[src/rtl/ram_scan_ctrl.sv]
// ram_scan_ctrl
//   Initiator-side controller for the 16x8 dual-address lab RAM.  On start it
//   sweeps every read address in order and hands back each word with its
//   address tag.  Writes from the switch/key front-end are interleaved and win
//   over reads: a cycle with ram_we=1 issues no read.
//
// Ports
//   clk, clrn               system clock, async active-low reset
//   start                   begin a sweep (sampled in IDLE only)
//   wr_req/wr_addr/wr_data  write request, held until wr_ack
//   wr_ack                  one-cycle pulse, write issued
//   ram_we/ram_inaddr/ram_din   registered RAM write port
//   ram_outaddr/ram_dout    registered RAM read address, RAM read data
//   rd_valid/rd_addr/rd_data    returned word with its address tag
//   busy                    sweep in progress (SCAN or DRAIN)
//   done                    one-cycle pulse at sweep completion
//
// FSM states
//   state    | meaning
//   ---------+-----------------------------------------------------------
//   ST_IDLE  | ram_outaddr parked at 0, waiting for start
//   ST_SCAN  | issuing one read per cycle whenever no write owns the RAM
//   ST_DRAIN | all reads issued, waiting for the tag pipe to empty
module ram_scan_ctrl #(
  parameter int ADDR_W    = 4,
  parameter int DATA_W    = 8,
  parameter int WDATA_W   = 2,
  parameter int LAST_ADDR = 15
) (
  input  logic               clk,
  input  logic               clrn,
  input  logic               start,
  input  logic               wr_req,
  input  logic [ADDR_W-1:0]  wr_addr,
  input  logic [WDATA_W-1:0] wr_data,
  output logic               wr_ack,
  output logic               ram_we,
  output logic [ADDR_W-1:0]  ram_inaddr,
  output logic [WDATA_W-1:0] ram_din,
  output logic [ADDR_W-1:0]  ram_outaddr,
  input  logic [DATA_W-1:0]  ram_dout,
  output logic               rd_valid,
  output logic [ADDR_W-1:0]  rd_addr,
  output logic [DATA_W-1:0]  rd_data,
  output logic               busy,
  output logic               done
);

  typedef enum logic [1:0] {ST_IDLE, ST_SCAN, ST_DRAIN} state_t;

  localparam logic [ADDR_W-1:0] LAST = ADDR_W'(LAST_ADDR);
  // Capture counter must reach LAST_ADDR+1, hence one extra bit.
  localparam int                CNT_W   = ADDR_W + 1;
  localparam logic [CNT_W-1:0]  N_WORDS = CNT_W'(LAST_ADDR + 1);

  state_t              state_q, state_d;
  logic                wr_ack_q, wr_ack_d;
  logic                ram_we_q, ram_we_d;
  logic [ADDR_W-1:0]   ram_inaddr_q, ram_inaddr_d;
  logic [WDATA_W-1:0]  ram_din_q, ram_din_d;
  logic [ADDR_W-1:0]   ram_outaddr_q, ram_outaddr_d;
  logic                s1_vld_q, s1_vld_d;
  logic [ADDR_W-1:0]   s1_addr_q, s1_addr_d;
  logic                s2_vld_q, s2_vld_d;
  logic [ADDR_W-1:0]   s2_addr_q, s2_addr_d;
  logic                rd_valid_q, rd_valid_d;
  logic [ADDR_W-1:0]   rd_addr_q, rd_addr_d;
  logic [DATA_W-1:0]   rd_data_q, rd_data_d;
  logic [CNT_W-1:0]    cap_cnt_q, cap_cnt_d;
  logic                done_q, done_d;
  logic                issue;

  always_comb begin
    state_d       = state_q;
    wr_ack_d      = 1'b0;
    ram_we_d      = 1'b0;
    ram_inaddr_d  = ram_inaddr_q;
    ram_din_d     = ram_din_q;
    ram_outaddr_d = ram_outaddr_q;
    rd_valid_d    = 1'b0;
    rd_addr_d     = rd_addr_q;
    rd_data_d     = rd_data_q;
    cap_cnt_d     = cap_cnt_q;
    done_d        = 1'b0;
    issue         = 1'b0;

    // wr_ack_q gating makes a held request alternate: one write per two cycles.
    if (wr_req && !wr_ack_q) begin
      ram_we_d     = 1'b1;
      wr_ack_d     = 1'b1;
      ram_inaddr_d = wr_addr;
      ram_din_d    = wr_data;
    end

    case (state_q)
      ST_IDLE: begin
        ram_outaddr_d = '0;
        cap_cnt_d     = '0;
        if (start) state_d = ST_SCAN;
      end
      ST_SCAN: begin
        // The RAM ignores the read address while a write is in progress.
        if (!ram_we_q) begin
          issue = 1'b1;
          if (ram_outaddr_q == LAST) begin
            ram_outaddr_d = '0;
            state_d       = ST_DRAIN;
          end else begin
            ram_outaddr_d = ram_outaddr_q + 1'b1;
          end
        end
      end
      ST_DRAIN: begin
        if (!s1_vld_q && !s2_vld_q && (cap_cnt_q == N_WORDS)) begin
          done_d  = 1'b1;
          state_d = ST_IDLE;
        end
      end
      default: state_d = ST_IDLE;
    endcase

    // Two tag stages cover the RAM's address latch plus its output register.
    s1_vld_d  = issue;
    s1_addr_d = ram_outaddr_q;
    s2_vld_d  = s1_vld_q;
    s2_addr_d = s1_addr_q;

    if (s2_vld_q) begin
      rd_valid_d = 1'b1;
      rd_addr_d  = s2_addr_q;
      rd_data_d  = ram_dout;
      cap_cnt_d  = cap_cnt_q + 1'b1;
    end
  end

  always_ff @(posedge clk or negedge clrn) begin
    if (!clrn) begin
      state_q       <= ST_IDLE;
      wr_ack_q      <= 1'b0;
      ram_we_q      <= 1'b0;
      ram_inaddr_q  <= '0;
      ram_din_q     <= '0;
      ram_outaddr_q <= '0;
      s1_vld_q      <= 1'b0;
      s1_addr_q     <= '0;
      s2_vld_q      <= 1'b0;
      s2_addr_q     <= '0;
      rd_valid_q    <= 1'b0;
      rd_addr_q     <= '0;
      rd_data_q     <= '0;
      cap_cnt_q     <= '0;
      done_q        <= 1'b0;
    end else begin
      state_q       <= state_d;
      wr_ack_q      <= wr_ack_d;
      ram_we_q      <= ram_we_d;
      ram_inaddr_q  <= ram_inaddr_d;
      ram_din_q     <= ram_din_d;
      ram_outaddr_q <= ram_outaddr_d;
      s1_vld_q      <= s1_vld_d;
      s1_addr_q     <= s1_addr_d;
      s2_vld_q      <= s2_vld_d;
      s2_addr_q     <= s2_addr_d;
      rd_valid_q    <= rd_valid_d;
      rd_addr_q     <= rd_addr_d;
      rd_data_q     <= rd_data_d;
      cap_cnt_q     <= cap_cnt_d;
      done_q        <= done_d;
    end
  end

  assign wr_ack      = wr_ack_q;
  assign ram_we      = ram_we_q;
  assign ram_inaddr  = ram_inaddr_q;
  assign ram_din     = ram_din_q;
  assign ram_outaddr = ram_outaddr_q;
  assign rd_valid    = rd_valid_q;
  assign rd_addr     = rd_addr_q;
  assign rd_data     = rd_data_q;
  assign done        = done_q;
  assign busy        = (state_q != ST_IDLE);

endmodule

[config.mk]
export PLATFORM = ihp-sg13g2
export DESIGN_NAME = ram_scan_ctrl
export DESIGN_NICKNAME = d
export VERILOG_FILES = /design/src/rtl/ram_scan_ctrl.sv
export SDC_FILE = /design/constraint.sdc
export NUM_CORES = 1
export LEC_CHECK = 0
export BUFFER_PORTS_ARGS = -buffer_cell sg13g2_buf_4
export CAP_MARGIN = 10
export CORE_MARGIN = 35
export CORE_UTILIZATION = 27
export CTS_BUF_LIST = sg13g2_buf_2 sg13g2_buf_4 sg13g2_buf_8
export DETAILED_ROUTE_END_ITERATION = 12
export GPL_TIMING_DRIVEN = 0
export HOLD_SLACK_MARGIN = 0.1
export PLACE_DENSITY = 0.58
export RECOVER_POWER = 50
export SKIP_LAST_GASP = 1
export SLEW_MARGIN = 20
export SYNTH_ARGS = -nofsm -noshare
export SYNTH_HDL_FRONTEND = slang
export SYNTH_SLANG_ARGS = --single-unit
[constraint.sdc]
create_clock -name clk -period 0.8 [get_ports clk]
set_input_delay 0.16 -clock clk [delete_from_list [all_inputs] [get_ports clk]]
set_output_delay 0.16 -clock clk [all_outputs]
set_load 0.01 [all_outputs]
[ihp-sg13g2_excerpts/config.mk]
# Some lines of ihp-sg13g2/config.mk
# A value set with ?= is a default, which the design's own settings replace.
export DONT_USE_CELLS += \
sg13g2_lgcp_1 \
sg13g2_sighold \
sg13g2_slgcp_1 \
sg13g2_dfrbp_2
export CORE_MARGIN ?= 17.5
export PLACE_DENSITY ?= 0.65
export MIN_ROUTING_LAYER    ?= Metal2
export MAX_ROUTING_LAYER    ?= Metal5
[ihp-sg13g2_excerpts/tech.lef]
# Some lines of ihp-sg13g2/lef/sg13g2_tech.lef
LAYER Metal2
  TYPE ROUTING ;
  DIRECTION VERTICAL ;
  PITCH 0.48 ;
  WIDTH 0.20 ;
END Metal2
LAYER Metal3
  TYPE ROUTING ;
  DIRECTION HORIZONTAL ;
  PITCH 0.42 ;
  WIDTH 0.20 ;
END Metal3
LAYER Metal4
  TYPE ROUTING ;
  DIRECTION VERTICAL ;
  PITCH 0.48 ;
  WIDTH 0.20 ;
END Metal4
LAYER Metal5
  TYPE ROUTING ;
  DIRECTION HORIZONTAL ;
  PITCH 0.42 ;
  WIDTH 0.20 ;
END Metal5
# Some lines of ihp-sg13g2/lef/sg13g2_stdcell.lef
SITE CoreSite
  CLASS CORE ;
  SIZE 0.48 BY 3.78 ;
END CoreSite
[ihp-sg13g2_excerpts/setRC.tcl]
# Some lines of ihp-sg13g2/setRC.tcl
# Resistance in kohm and capacitance in pF, per um of wire. Final timing uses extracted values instead.
set_layer_rc -layer Metal2 -resistance 2.53519E-03 -capacitance 1.69121E-04
set_layer_rc -layer Metal3 -resistance 1.54329E-03 -capacitance 1.82832E-04
set_layer_rc -layer Metal4 -resistance 6.31424E-04 -capacitance 1.66454E-04
set_layer_rc -layer Metal5 -resistance 6.84051E-04 -capacitance 8.57431E-05
set_wire_rc -signal -resistance 2.07259E-03 -capacitance 1.73072E-04
set_wire_rc -clock -resistance 2.48603E-03 -capacitance 1.44812E-04
[ihp-sg13g2_excerpts/cells.lib]
/* Parts of the Liberty data used for synthesis and timing (excerpt, values as in the source).
   Cells: for some kinds of gate, the type with the most total area after synthesis of the first
   run. It also covers part of the worst setup path after layout of the first run. Delay tables are
   given for some arcs of that path, cut to the rows and columns near its slews and loads. The other
   tables are samples, cut to their first index points. Other cells, attributes and tables are
   omitted. */
/* ihp-sg13g2/lib/sg13g2_stdcell_typ_1p20V_25C.lib */
library (sg13g2_stdcell_typ_1p20V_25C) {
  delay_model : table_lookup;
  capacitive_load_unit (1,pf);
  leakage_power_unit : "1pW";
  time_unit : "1ns";
  voltage_unit : "1V";
  nom_temperature : 25;
  nom_voltage : 1.2;
  operating_conditions (sg13g2_stdcell_typ_1p20V_25C) {
    process : 1;
    temperature : 25;
    voltage : 1.2;
  }
  power_lut_template (POWER_7x7ds1) {
    variable_1 : input_transition_time;
    variable_2 : total_output_net_capacitance;
  }
  lu_table_template (TIMING_DELAY_7x7ds1) {
    variable_1 : input_net_transition;
    variable_2 : total_output_net_capacitance;
  }
  power_lut_template (passive_POWER_7x1ds1) {
    variable_1 : input_transition_time;
  }
  cell (sg13g2_a21o_1) {
    area : 12.7008;
    cell_leakage_power : 158.296;
    pin (X) {
      direction : "output";
      function : "((A1*A2)+B1)";
    }
    pin (A1) {
      direction : "input";
      capacitance : 0.00271758;
      rise_capacitance : 0.00270998;
      fall_capacitance : 0.00272519;
    }
    pin (A2) {
      direction : "input";
      capacitance : 0.00280734;
      rise_capacitance : 0.00285139;
      fall_capacitance : 0.00276328;
    }
    pin (B1) {
      direction : "input";
      capacitance : 0.00263163;
      rise_capacitance : 0.00269596;
      fall_capacitance : 0.00256731;
    }
  }
  cell (sg13g2_buf_8) {
    area : 23.5872;
    cell_leakage_power : 692.69;
    pin (X) {
      direction : "output";
      function : "A";
      timing () {
        related_pin : "A";
        timing_sense : positive_unate;
        timing_type : combinational;
        cell_fall (TIMING_DELAY_7x7ds1) {
          index_1 ("0.0186, 0.0966, 0.174");
          index_2 ("0.001, 0.1872");
          values ( \
            "0.0630408, 0.128584", \
            "0.100198, 0.166951", \
            "0.124937, 0.193854" \
          );
        }
      }
    }
    pin (A) {
      direction : "input";
      capacitance : 0.00856578;
      rise_capacitance : 0.00870885;
      fall_capacitance : 0.00842272;
    }
  }
  cell (sg13g2_dfrbpq_1) {
    area : 48.9888;
    cell_leakage_power : 510.516;
    pin (Q) {
      direction : "output";
      function : "IQ";
    }
    pin (CLK) {
      direction : "input";
      capacitance : 0.00276968;
      rise_capacitance : 0.00296935;
      fall_capacitance : 0.00253673;
      internal_power () {
        rise_power (passive_POWER_7x1ds1) {
          index_1 ("0.0186, 0.0966, 0.174");
          values ( \
            "0.0110468, 0.0106605, 0.0106869" \
          );
        }
      }
    }
    pin (D) {
      direction : "input";
      capacitance : 0.00141962;
      rise_capacitance : 0.00140953;
      fall_capacitance : 0.00142972;
    }
    pin (RESET_B) {
      direction : "input";
      capacitance : 0.00508666;
      rise_capacitance : 0.00509659;
      fall_capacitance : 0.00507838;
    }
    ff (IQ,IQN) {
      clear : "RESET_B'";
      clocked_on : "CLK";
      next_state : "D";
    }
  }
  cell (sg13g2_dfrbpq_2) {
    area : 50.8032;
    pin (Q) {
      direction : "output";
      function : "IQ";
      timing () {
        related_pin : "CLK";
        timing_sense : non_unate;
        timing_type : rising_edge;
        cell_fall (TIMING_DELAY_7x7ds1) {
          index_1 ("0.0186, 0.0966, 0.174");
          index_2 ("0.001, 0.0468");
          values ( \
            "0.166796, 0.229169", \
            "0.204373, 0.266674", \
            "0.229688, 0.291984" \
          );
        }
      }
    }
    pin (CLK) {
      direction : "input";
      capacitance : 0.00277906;
      rise_capacitance : 0.00297907;
      fall_capacitance : 0.00254571;
    }
    pin (D) {
      direction : "input";
      capacitance : 0.00142328;
      rise_capacitance : 0.00141333;
      fall_capacitance : 0.00143324;
    }
    pin (RESET_B) {
      direction : "input";
      capacitance : 0.00513072;
      rise_capacitance : 0.00514108;
      fall_capacitance : 0.00512209;
    }
    ff (IQ,IQN) {
      clear : "RESET_B'";
      clocked_on : "CLK";
      next_state : "D";
    }
  }
  cell (sg13g2_mux2_1) {
    area : 18.144;
    cell_leakage_power : 246.339;
    pin (X) {
      direction : "output";
      function : "(!S*A0)+(S*A1)";
      internal_power () {
        related_pin : "S";
        rise_power (POWER_7x7ds1) {
          index_1 ("0.0186, 0.0966");
          index_2 ("0.001, 0.0234");
          values ( \
            "0.00907677, 0.00945737", \
            "0.00898543, 0.00934673" \
          );
        }
      }
    }
    pin (A0) {
      direction : "input";
      capacitance : 0.00278055;
      rise_capacitance : 0.00282301;
      fall_capacitance : 0.00273808;
    }
    pin (A1) {
      direction : "input";
      capacitance : 0.00288461;
      rise_capacitance : 0.0029269;
      fall_capacitance : 0.00284232;
    }
    pin (S) {
      direction : "input";
      capacitance : 0.00505031;
      rise_capacitance : 0.00509659;
      fall_capacitance : 0.00500403;
    }
  }
}
# The excerpt's cells in the synthesized netlist of the first run
# synth_cells_by_type
lib_cell	count	total_area_um2
dfrbpq_1	42	2057.5
mux2_1	22	399.2
a21o_1	5	63.5
buf_8	2	47.2
types not in the excerpt (22)	48	455.4
total	119	3022.8

# Cell delays on the worst setup path of the routed design of the first run
# With extracted wires. A load is pins plus wire; the timer also models wire resistance, so a delay can differ from the table's value at that load.
# layout_launch
path_type	register -> output
launch_clock_arrival_ns	0.2261
# layout_arcs
lib_cell	arc	edge_in_out	input_wire_delay_ns	input_slew_ns	fanout	output_load_pF	arc_delay_ns	out_arrival_ns
dfrbpq_2	CLK to Q	rise to fall	0.0000	0.0440	2	0.0145	0.1974	0.4234
buf_8	A to X	fall to fall	0.0002	0.0353	5	0.0297	0.0810	0.5047
buf_8	A to X	fall to fall	0.0005	0.0265	1	0.0107	0.0702	0.5754
buf_8	A to X	fall to fall	0.0001	0.0199	1	0.0148	0.0685	0.6440
# layout_path_end
arrival_ns	0.6442
t_required_ns	0.6400
slack_ns	-0.0042

==> impl_metrics.env, run 1 <==
export IMPL_status="finished, violations left"
export IMPL_violations="negative setup slack"
export IMPL_grt_pass1_vias=1213
export IMPL_gp_congestion=0.5379
export IMPL_hpwl_um=4654
export IMPL_clkPwrFrac_pct=13.7
export IMPL_drv_fanout=0
export IMPL_ant_nets=0
export IMPL_arrival_ps=640
export IMPL_rsz0062_at_grt="true"
export IMPL_dp_slack_ps=-470.9
export IMPL_cp_end_kind="primary output"
export IMPL_switching_power_w=0.001428
export IMPL_wl_per_cell_um=30.82
export IMPL_synth_area_leaders="dfrbpq_1 68%, mux2_1 13%, a21o_1 2.1%"
export IMPL_setup_viol=2
export IMPL_synth_cells=119
export IMPL_min_period_ps=804.2
export IMPL_seqPwrFrac_pct=60.6
export IMPL_cts_buffers_inserted=9
export IMPL_drtPass1Iterations=4
export IMPL_cts_tree="built"
export IMPL_start_util_pct=28.05
export IMPL_antenna_found_initial=0
export IMPL_rr_worst_depth=5
export IMPL_cp_cell_sequence="buf_8 > buf_8 > buf_8"
export IMPL_final_util_pct=39.46
export IMPL_groute_usage_overall_pct=2.838
export IMPL_synth_distinct_cells=26
export IMPL_htree_levels=3
export IMPL_n_antenna_cell=0
export IMPL_synth_seq_area_share_pct=68.07
export IMPL_crit_path_top_delay_cell="dfrbpq_2"
export IMPL_cp_required_ps=640
export IMPL_numPortBuffers=44
export IMPL_hold_violations=0
export IMPL_critical_path_max_fanout=5
export IMPL_worst_path_most_repeated_cell="buf_8"
export IMPL_rr_startpoint="ram_we"
export IMPL_hold_path_end="ram_inaddr[0]"
export IMPL_syn_nets=137
export IMPL_cts_clk_slew_worst_paths_ps=40
export IMPL_syn_avg_cell_area_um2=25.40
export IMPL_cp_start_kind="register"
export IMPL_fin_nets=223
export IMPL_worstSkewPairLatency_ps=230
export IMPL_grt_pass1_wl_um=9187
export IMPL_max_clock_path_buffers=2
export IMPL_num_vias=1147
export IMPL_vias_per_cell=5.488
export IMPL_drc=0
export IMPL_layout_commonest_cell="buf_4"
export IMPL_fp_dieH_um=175.8
export IMPL_critPathMaxStageDelay_ps=200
export IMPL_setup_slack_ps=-4.223
export IMPL_rows=27
export IMPL_reg2reg_to="ram_outaddr[1]"
export IMPL_die_x_um=175.8
export IMPL_maxCapViolCount=0
export IMPL_ys_warn_count=1
export IMPL_cts_root_buf="buf_4"
export IMPL_powerDensity_nw_per_um2=1592
export IMPL_core_area_um2=10780
export IMPL_slew_headroom_pct=90.42
export IMPL_finalCritPeriodShare_pct=100.5
export IMPL_grt_max_degree=9
export IMPL_final_fill_count=662
export IMPL_pwr_share_comb_pct=25.7
export IMPL_ys_ff_latch=42
export IMPL_slew_viol_final=0
export IMPL_well_tap_count=0
export IMPL_path_class="register to primary output"
export IMPL_finalClockSkew_ps=4.295
export IMPL_worstHoldPathCells=2
export IMPL_area_growth_syn_to_layout_pct=40.70
export IMPL_netlist_top_cell_by_area="dfrbpq_1"
export IMPL_synth_area_um2=3023
export IMPL_wirelength_um=6441
export IMPL_synth_top_area_share_pct=68.07
export IMPL_r2r_setup_slack_ps=-4
export IMPL_max_freq_mhz=1243
export IMPL_power_leakage_nw=441.6
export IMPL_swShare_pct=21.09
export IMPL_drive_above_1_share_pct=35.41
export IMPL_p_int_w=0.005342
export IMPL_clock_sinks=42
export IMPL_hold_path_startpoint="wr_addr[0]"
export IMPL_vdd_drop_max_v=0.006740
export IMPL_worst_pin_slew_ps=240.2
export IMPL_final_cell_mix="52 x buf_4, 37 x dfrbpq_1, 22 x mux2_1, 22 x buf_1, 11 x inv_1"
export IMPL_drt_iter0_markers=43
export IMPL_dieArea_um2=30910
export IMPL_ios=45
export IMPL_hold_class="input pin to register"
export IMPL_grt_ovfl_total=0
==> state kept, by name, indices dropped and copies added, names as in the netlist, 2 cells and up <==
register,flops
ram_din,2
s2_addr_q,4
rd_data,8
ram_outaddr,4
state_q,2
rd_addr,4
ram_inaddr,4
s1_addr_q,4
cap_cnt_q,5
==> critical path: cells and delay by family (launching register included) <==
kind	cells	cell delay [ps]
buffers and inverters	3	220
DFF	1	200
==> worst max-delay path by stage <==
stage,startpoint,endpoint,slack (ps),cells after the start
2_1_floorplan,ram_we,ram_outaddr[3],70,3
3_3_place_gp,cap_cnt_q[0],state_q[1],-5,3
3_5_place_dp,s2_vld_q,cap_cnt_q[4],-470,5
4_1_cts,state_q[0],busy,-80,4
5_1_grt,state_q[0],ram_outaddr[2],-50,5
6_report,ram_we,wr_ack,-4,3
==> stage by stage <==
step | instances | instance area (um^2) | TNS [ps] | hold slack, ps | total power, W
floorplan | 119 | 3023 | 0 | 183.6 | 0.004861
finish | 209 | 4253 | -5.043 | 121.4 | 0.006770
global placement | 163 | 3661 | -5.322 | 184.2 | 0.005585
global route | 209 | 4253 | -681.0 | 100.8 | 0.007109
CTS | 200 | 4148 | -240.0 | 103.3 | 0.006811
detailed placement | 175 | 3749 | -10560 | 184.5 | 0.005642
==> final cells by class <==
| class | instances | area [um^2] | area share, % |
|---|---|---|---|
| sequential | 42 | 2067 | 48.59 |
| multi-input combinational | 66 | 872.7 | 20.52 |
| inverter | 6 | 34.47 | 0.8106 |
| clock buffer | 9 | 130.6 | 3.072 |
| timing repair buffer | 76 | 1031 | 24.23 |
| buffer | 4 | 85.28 | 2.005 |
| clock inverter | 6 | 32.66 | 0.7679 |
==> Yosys cell counts <==
cell type and n:
buf_4 1, mux2_1 22, nand2b_2 1, or3_1 1, nand4_1 3, buf_2 1
or2_1 1, a21oi_1 2, or4_1 1, buf_8 2, nand3b_1 1, nand2_1 2
and2_1 2, nor2_2 1, nand3_1 2, nor2_1 4, xnor2_1 3, nor2b_1 3
a21o_1 5, o21ai_1 5, nor3_2 1, nand2b_1 2, inv_1 6, buf_1 1
dfrbpq_1 42, nor3_1 4
==> routing by layer <==
metal   vias to the layer above  GRT usage [%]  wire length (um)
Metal3                       16          5.369              3278
Metal5                        -              0                 0
Metal2                      505          6.025              3096
Metal1                      626              -                 -
Metal4                        0              0                67
==> cells by family after synthesis <==
family | synth area share [%]
flops | 68.07
simple gates | 9.424
buf+inv | 3.661
xor+xnor | 1.441
mux | 13.21
compound gates | 4.202
==> power by group through the flow <==
stage	clock [W]	combinational (W)	sequential, W
3_5_place_dp	0	0.00152	0.00412
2_1_floorplan	0	0.000745	0.00412
4_1_cts	0.000962	0.00174	0.00411
3_3_place_gp	0	0.00147	0.00412
5_1_grt	0.00105	0.00189	0.00417
6_report	0.000928	0.00174	0.00410
==> timing repair <==
action / in CTS / in global routing
pin swaps: 3 / 3
setup endpoints to repair: 38 / 36
setup buffers: 11 / 5
endpoints found under the hold margin: 0 / 5
hold buffers: 0 / 5
resized for setup: 27 / 11
Note: power is estimated with default switching activity, not from simulation.
==> run 2, diff against run 1 <==
CORE_ASPECT_RATIO = 0.5   (was unset)
==> impl_metrics.env, run 2 (same netlist as run 1, synthesis figures left out) <==
export IMPL_status="finished, violations left"
export IMPL_violations="negative setup slack"
export IMPL_worstSkewPairLatency_ps=170
export IMPL_rsz0062_at_grt="true"
export IMPL_core_area_um2=10720
export IMPL_max_clock_path_buffers=2
export IMPL_rr_startpoint="ram_we"
export IMPL_powerDensity_nw_per_um2=1725
export IMPL_area_growth_syn_to_layout_pct=35.65
export IMPL_r2r_setup_slack_ps=-10
export IMPL_clock_sinks=42
export IMPL_min_period_ps=811.0
export IMPL_gp_congestion=0.4669
export IMPL_p_total_w=0.007073
export IMPL_slew_headroom_pct=91.11
export IMPL_dieArea_um2=31810
export IMPL_finalClockSkew_ps=2.716
export IMPL_grt_ovfl_total=0
export IMPL_vias_per_cell=5.402
export IMPL_cp_required_ps=850
export IMPL_ant_nets=0
export IMPL_fp_dieH_um=144.8
export IMPL_worst_pin_slew_ps=222.8
export IMPL_reg2reg_to="ram_inaddr[2]"
export IMPL_holdWs_ps=181.6
export IMPL_grt_pass1_vias=1202
export IMPL_start_util_pct=28.19
export IMPL_wl_per_cell_um=29.50
export IMPL_rows=19
export IMPL_hold_path_startpoint="wr_addr[1]"
export IMPL_rr_worst_depth=5
export IMPL_drc=0
export IMPL_die_x_um=219.6
export IMPL_maxCapViolCount=0
export IMPL_worstHoldPathCells=2
export IMPL_ios=45
export IMPL_cp_end_kind="register"
export IMPL_drive_above_1_share_pct=29.65
export IMPL_final_cell_mix="38 x dfrbpq_1, 33 x buf_4, 27 x buf_1"
export IMPL_cts_buffers_inserted=9
export IMPL_max_freq_mhz=1233
export IMPL_cp_start_kind="register"
export IMPL_drtPass1Iterations=4
export IMPL_well_tap_count=0
export IMPL_largest_register_ffs=8
export IMPL_wirelength_um=5871
export IMPL_htree_levels=3
export IMPL_grt_max_degree=9
export IMPL_path_class="register to register"
export IMPL_cts_clk_slew_worst_paths_ps=30
export IMPL_grt_pass1_wl_um=8913
export IMPL_groute_usage_overall_pct=2.576
export IMPL_slew_viol_final=0
export IMPL_fin_nets=213
export IMPL_power_leakage_nw=446.0
export IMPL_n_antenna_cell=0
export IMPL_finalCritPeriodShare_pct=101.4
export IMPL_arrival_ps=860
export IMPL_drv_fanout=0
export IMPL_antenna_found_initial=0
export IMPL_drt_iter0_markers=23
export IMPL_cts_hold_buf=0
export IMPL_hold_class="input pin to register"
export IMPL_layout_commonest_cell="dfrbpq_1"
export IMPL_numPortBuffers=44
export IMPL_setup_viol=6
export IMPL_hold_path_end="ram_inaddr[1]"
export IMPL_hold_violations=0
export IMPL_cts_root_buf="buf_8"
export IMPL_num_vias=1075
export IMPL_setup_slack_ps=-11.01
export IMPL_critical_path_max_fanout=7
export IMPL_final_fill_count=650
export IMPL_cts_tree="built"
export IMPL_hpwl_um=4612
export IMPL_vdd_drop_max_v=0.01563
-- run 2: changes by cell type in the layout (fill, tap and decap cells not counted), moves of 2 or more --
cell           previous run  this run
dlygate4sd3_1             5         0
buf_1                    22        27
buf_4                    52        33
nor3_2                    3         1
nor3_1                    2         4
buf_8                     6        13
-- run 2: power by group --
group | total [W] | switching, W | internal [W]
sequential | 0.00411 | 0.000309 | 0.00380
clock | 0.00138 | 0.000534 | 0.000848
combinational | 0.00158 | 0.000589 | 0.000990
-- run 2: layout make-up --
class	instances	area [um^2]	share of cell area, %
Clock inverter	6	32.66	0.7965
Multi-Input combinational cell	66	854.6	20.84
Inverter	6	34.47	0.8407
Timing Repair Buffer	66	838.3	20.44
Buffer	4	63.50	1.549
Sequential cell	42	2065	50.35
Clock buffer	9	212.3	5.177
-- run 2: repair_timing --
item                       CTS  global route
setup buffers                7             5
pin swaps                    1             4
setup endpoints to repair   31            18
resized for setup           18             6
-- run 2: worst max path at each step --
stage / from / endpoint / slack (ps) / depth (start not counted)
6_report: ram_we / ram_inaddr[2] / -10 / 5
5_1_grt: ram_we / ram_outaddr[3] / -50 / 4
4_1_cts: state_q[0] / busy / -20 / 4
3_5_place_dp: s2_vld_q / cap_cnt_q[4] / -430 / 5
3_3_place_gp: ram_we / ram_outaddr[3] / 40 / 3
2_1_floorplan: ram_we / ram_outaddr[3] / 70 / 3
-- run 2: layer usage --
metal	vias to the layer above	GRT usage [%]	wire length [um]	part of all wire, %
Metal5	-	0	8	0.14
Metal4	3	0	8	0.14
Metal3	5	3.306	1897	32
Metal2	464	7.413	3957	67
Metal1	603	-	-	-
-- run 2: worst max-delay path: stages, from the launching register on --
cell      delay [ps]
dfrbpq_2         190
buf_8             80
buf_1             70
nor2b_1           50
buf_2            130
mux2_1           180
-- run 2: through the flow --
stage          worst slack [ps]  setup TNS, ps  area, um^2  std cells  utilization [%]
3_5_place_dp             -430.7          -5033        3741        174            34.90
3_3_place_gp              38.33              0        3661        163            34.15
2_1_floorplan             70.50              0        3023        119                -
5_1_grt                  -50.05         -648.7        4101        199            38.25
4_1_cts                  -15.19         -18.78        4126        195            38.48
6_report                 -11.01         -36.80        4101        199            38.25
==> run 3, diff against run 2 <==
CORE_MARGIN = unset   (was 35)
SLEW_MARGIN = 5   (was 20)
==> impl_metrics.env, run 3 (same netlist as run 1, synthesis figures left out) <==
export IMPL_final_setup_tns_ps=0
export IMPL_clock_sinks=42
export IMPL_rows=19
export IMPL_dr_wl_metal4_um=37
export IMPL_worstSkewPairLatency_ps=170
export IMPL_cp_start_kind="register"
export IMPL_swShare_pct=20.07
export IMPL_htree_levels=3
export IMPL_hold_class="input pin to register"
export IMPL_cts_root_buf="buf_8"
export IMPL_max_freq_mhz=1274
export IMPL_grt_pass1_vias=1204
export IMPL_wirelength_um=5277
export IMPL_final_util_pct=40.04
export IMPL_vdd_drop_max_v=0.008848
export IMPL_wl_per_cell_um=25.49
export IMPL_maxCapViolCount=0
export IMPL_cts_hold_buf=0
export IMPL_die_x_um=184.6
export IMPL_fp_dieH_um=109.8
export IMPL_grt_pass1_wl_um=8193
export IMPL_drt_iter0_markers=30
export IMPL_fin_nets=221
export IMPL_wl_metal2_um=3214
export IMPL_ant_nets=0
export IMPL_dp_slack_ps=-419.3
export IMPL_numPortBuffers=44
export IMPL_status="complete, no violations"
export IMPL_slew_headroom_pct=93.39
export IMPL_max_clock_path_buffers=2
export IMPL_rsz0062_at_grt="true"
export IMPL_clkPwrFrac_pct=19.3
export IMPL_grt_max_degree=9
export IMPL_ios=45
export IMPL_seqPwrFrac_pct=57.0
export IMPL_power_leakage_nw=438.6
export IMPL_path_class="register to register"
export IMPL_place_area_um2=3741
export IMPL_worst_pin_slew_ps=165.7
export IMPL_drive_above_1_share_pct=38.16
export IMPL_dp_cells=174
export IMPL_cp_end_kind="register"
export IMPL_gp_congestion=0.4699
export IMPL_finalCritPeriodShare_pct=98.11
export IMPL_cts_tree="built"
export IMPL_final_fill_count=647
export IMPL_hold_violations=0
export IMPL_n_antenna_cell=0
export IMPL_start_util_pct=28.19
export IMPL_layout_commonest_cell="buf_4"
export IMPL_pwr_share_comb_pct=23.8
export IMPL_dieArea_um2=20280
export IMPL_setup_viol=0
export IMPL_largest_register_ffs=8
export IMPL_switching_power_w=0.001455
export IMPL_groute_usage_overall_pct=3.684
export IMPL_drtPass1Iterations=4
export IMPL_rr_startpoint="ram_we"
export IMPL_well_tap_count=0
export IMPL_core_area_um2=10720
export IMPL_finalClockSkew_ps=2.478
export IMPL_setup_slack_ps=15.10
export IMPL_vias_per_cell=5.401
export IMPL_cts_clk_slew_worst_paths_ps=30
export IMPL_fin_area_um2=4293
export IMPL_rr_worst_depth=5
export IMPL_final_cell_mix="44 x buf_4, 36 x dfrbpq_1, 22 x mux2_1"
export IMPL_crit_end="ram_outaddr[2]"
export IMPL_drc=0
export IMPL_p_int_w=0.005793
export IMPL_cp_startpoint="ram_we"
export IMPL_cts_buffers_inserted=9
export IMPL_cp_required_ps=850
export IMPL_area_growth_syn_to_layout_pct=42.02
export IMPL_arrival_ps=840
export IMPL_critical_path_max_fanout=6
export IMPL_powerDensity_nw_per_um2=1689
export IMPL_grt_ovfl_total=0
export IMPL_r2r_setup_slack_ps=20
export IMPL_num_vias=1118
export IMPL_slew_viol_final=0
export IMPL_fin_cells=207
export IMPL_min_period_ps=784.9
export IMPL_metal3WireLength_um=2025
export IMPL_hpwl_um=3865
export IMPL_drv_fanout=0
export IMPL_reg2reg_to="ram_outaddr[2]"
export IMPL_antenna_found_initial=0
## run 3: worst min-delay path by stage
stage / from / to / cells past startpoint
finish: ram_dout[2] / rd_data[2] / 2
global route: ram_dout[6] / rd_data[6] / 2
CTS: wr_addr[1] / ram_inaddr[1] / 2
detailed placement: s1_addr_q[0] / s2_addr_q[0] / 0
global placement: s1_addr_q[1] / s2_addr_q[1] / 0
floorplan: s1_addr_q[0] / s2_addr_q[0] / 0
## run 3: metrics by stage
step / power [W] / hold slack [ps]
6_report: 0.007249 / 179.8
5_1_grt: 0.007589 / 168.6
4_1_cts: 0.007168 / 172.5
3_5_place_dp: 0.005618 / 185.3
3_3_place_gp: 0.005536 / 183.9
2_1_floorplan: 0.004861 / 183.6
## run 3: layout make-up
cell class                 instances  area, um^2  share of cell area, %
buffer                             4       90.72                  2.113
clock buffer                       9       212.3                  4.945
clock inverter                     6       32.66                 0.7608
inverter                           6       34.47                 0.8030
multi-input combinational         66       867.3                  20.20
sequential                        42        2068                  48.18
timing repair buffer              74       987.0                  22.99
## run 3: critical path, cell delays in order, from the launching register on
cell      delay, ps
dfrbpq_2        190
buf_8            80
nand3b_1        160
buf_1           110
a21oi_2          60
o21ai_1          70
## run 3: metal layers
layer	up-vias	track usage (%)	share of wire (%)
Metal1	616	-	-
Metal3	12	5.164	38
Metal2	490	10.13	61
Metal4	0	0	0.70
Metal5	-	0	0
## run 3: what timing repair did
action / in CTS / in global routing
endpoints found under the hold margin: 0 / 0
setup endpoints to repair: 54 / 24
setup buffers: 7 / 13
pin swaps: 3 / 7
gates resized for setup: 22 / 10
## run 3: power by group through the flow
| stage | registers (W) | clock network, W | logic (W) |
|---|---|---|---|
| 3_3_place_gp | 0.00412 | 0 | 0.00142 |
| 2_1_floorplan | 0.00412 | 0 | 0.000745 |
| 4_1_cts | 0.00413 | 0.00143 | 0.00161 |
| 5_1_grt | 0.00420 | 0.00152 | 0.00187 |
| 3_5_place_dp | 0.00414 | 0 | 0.00148 |
| 6_report | 0.00413 | 0.00140 | 0.00172 |
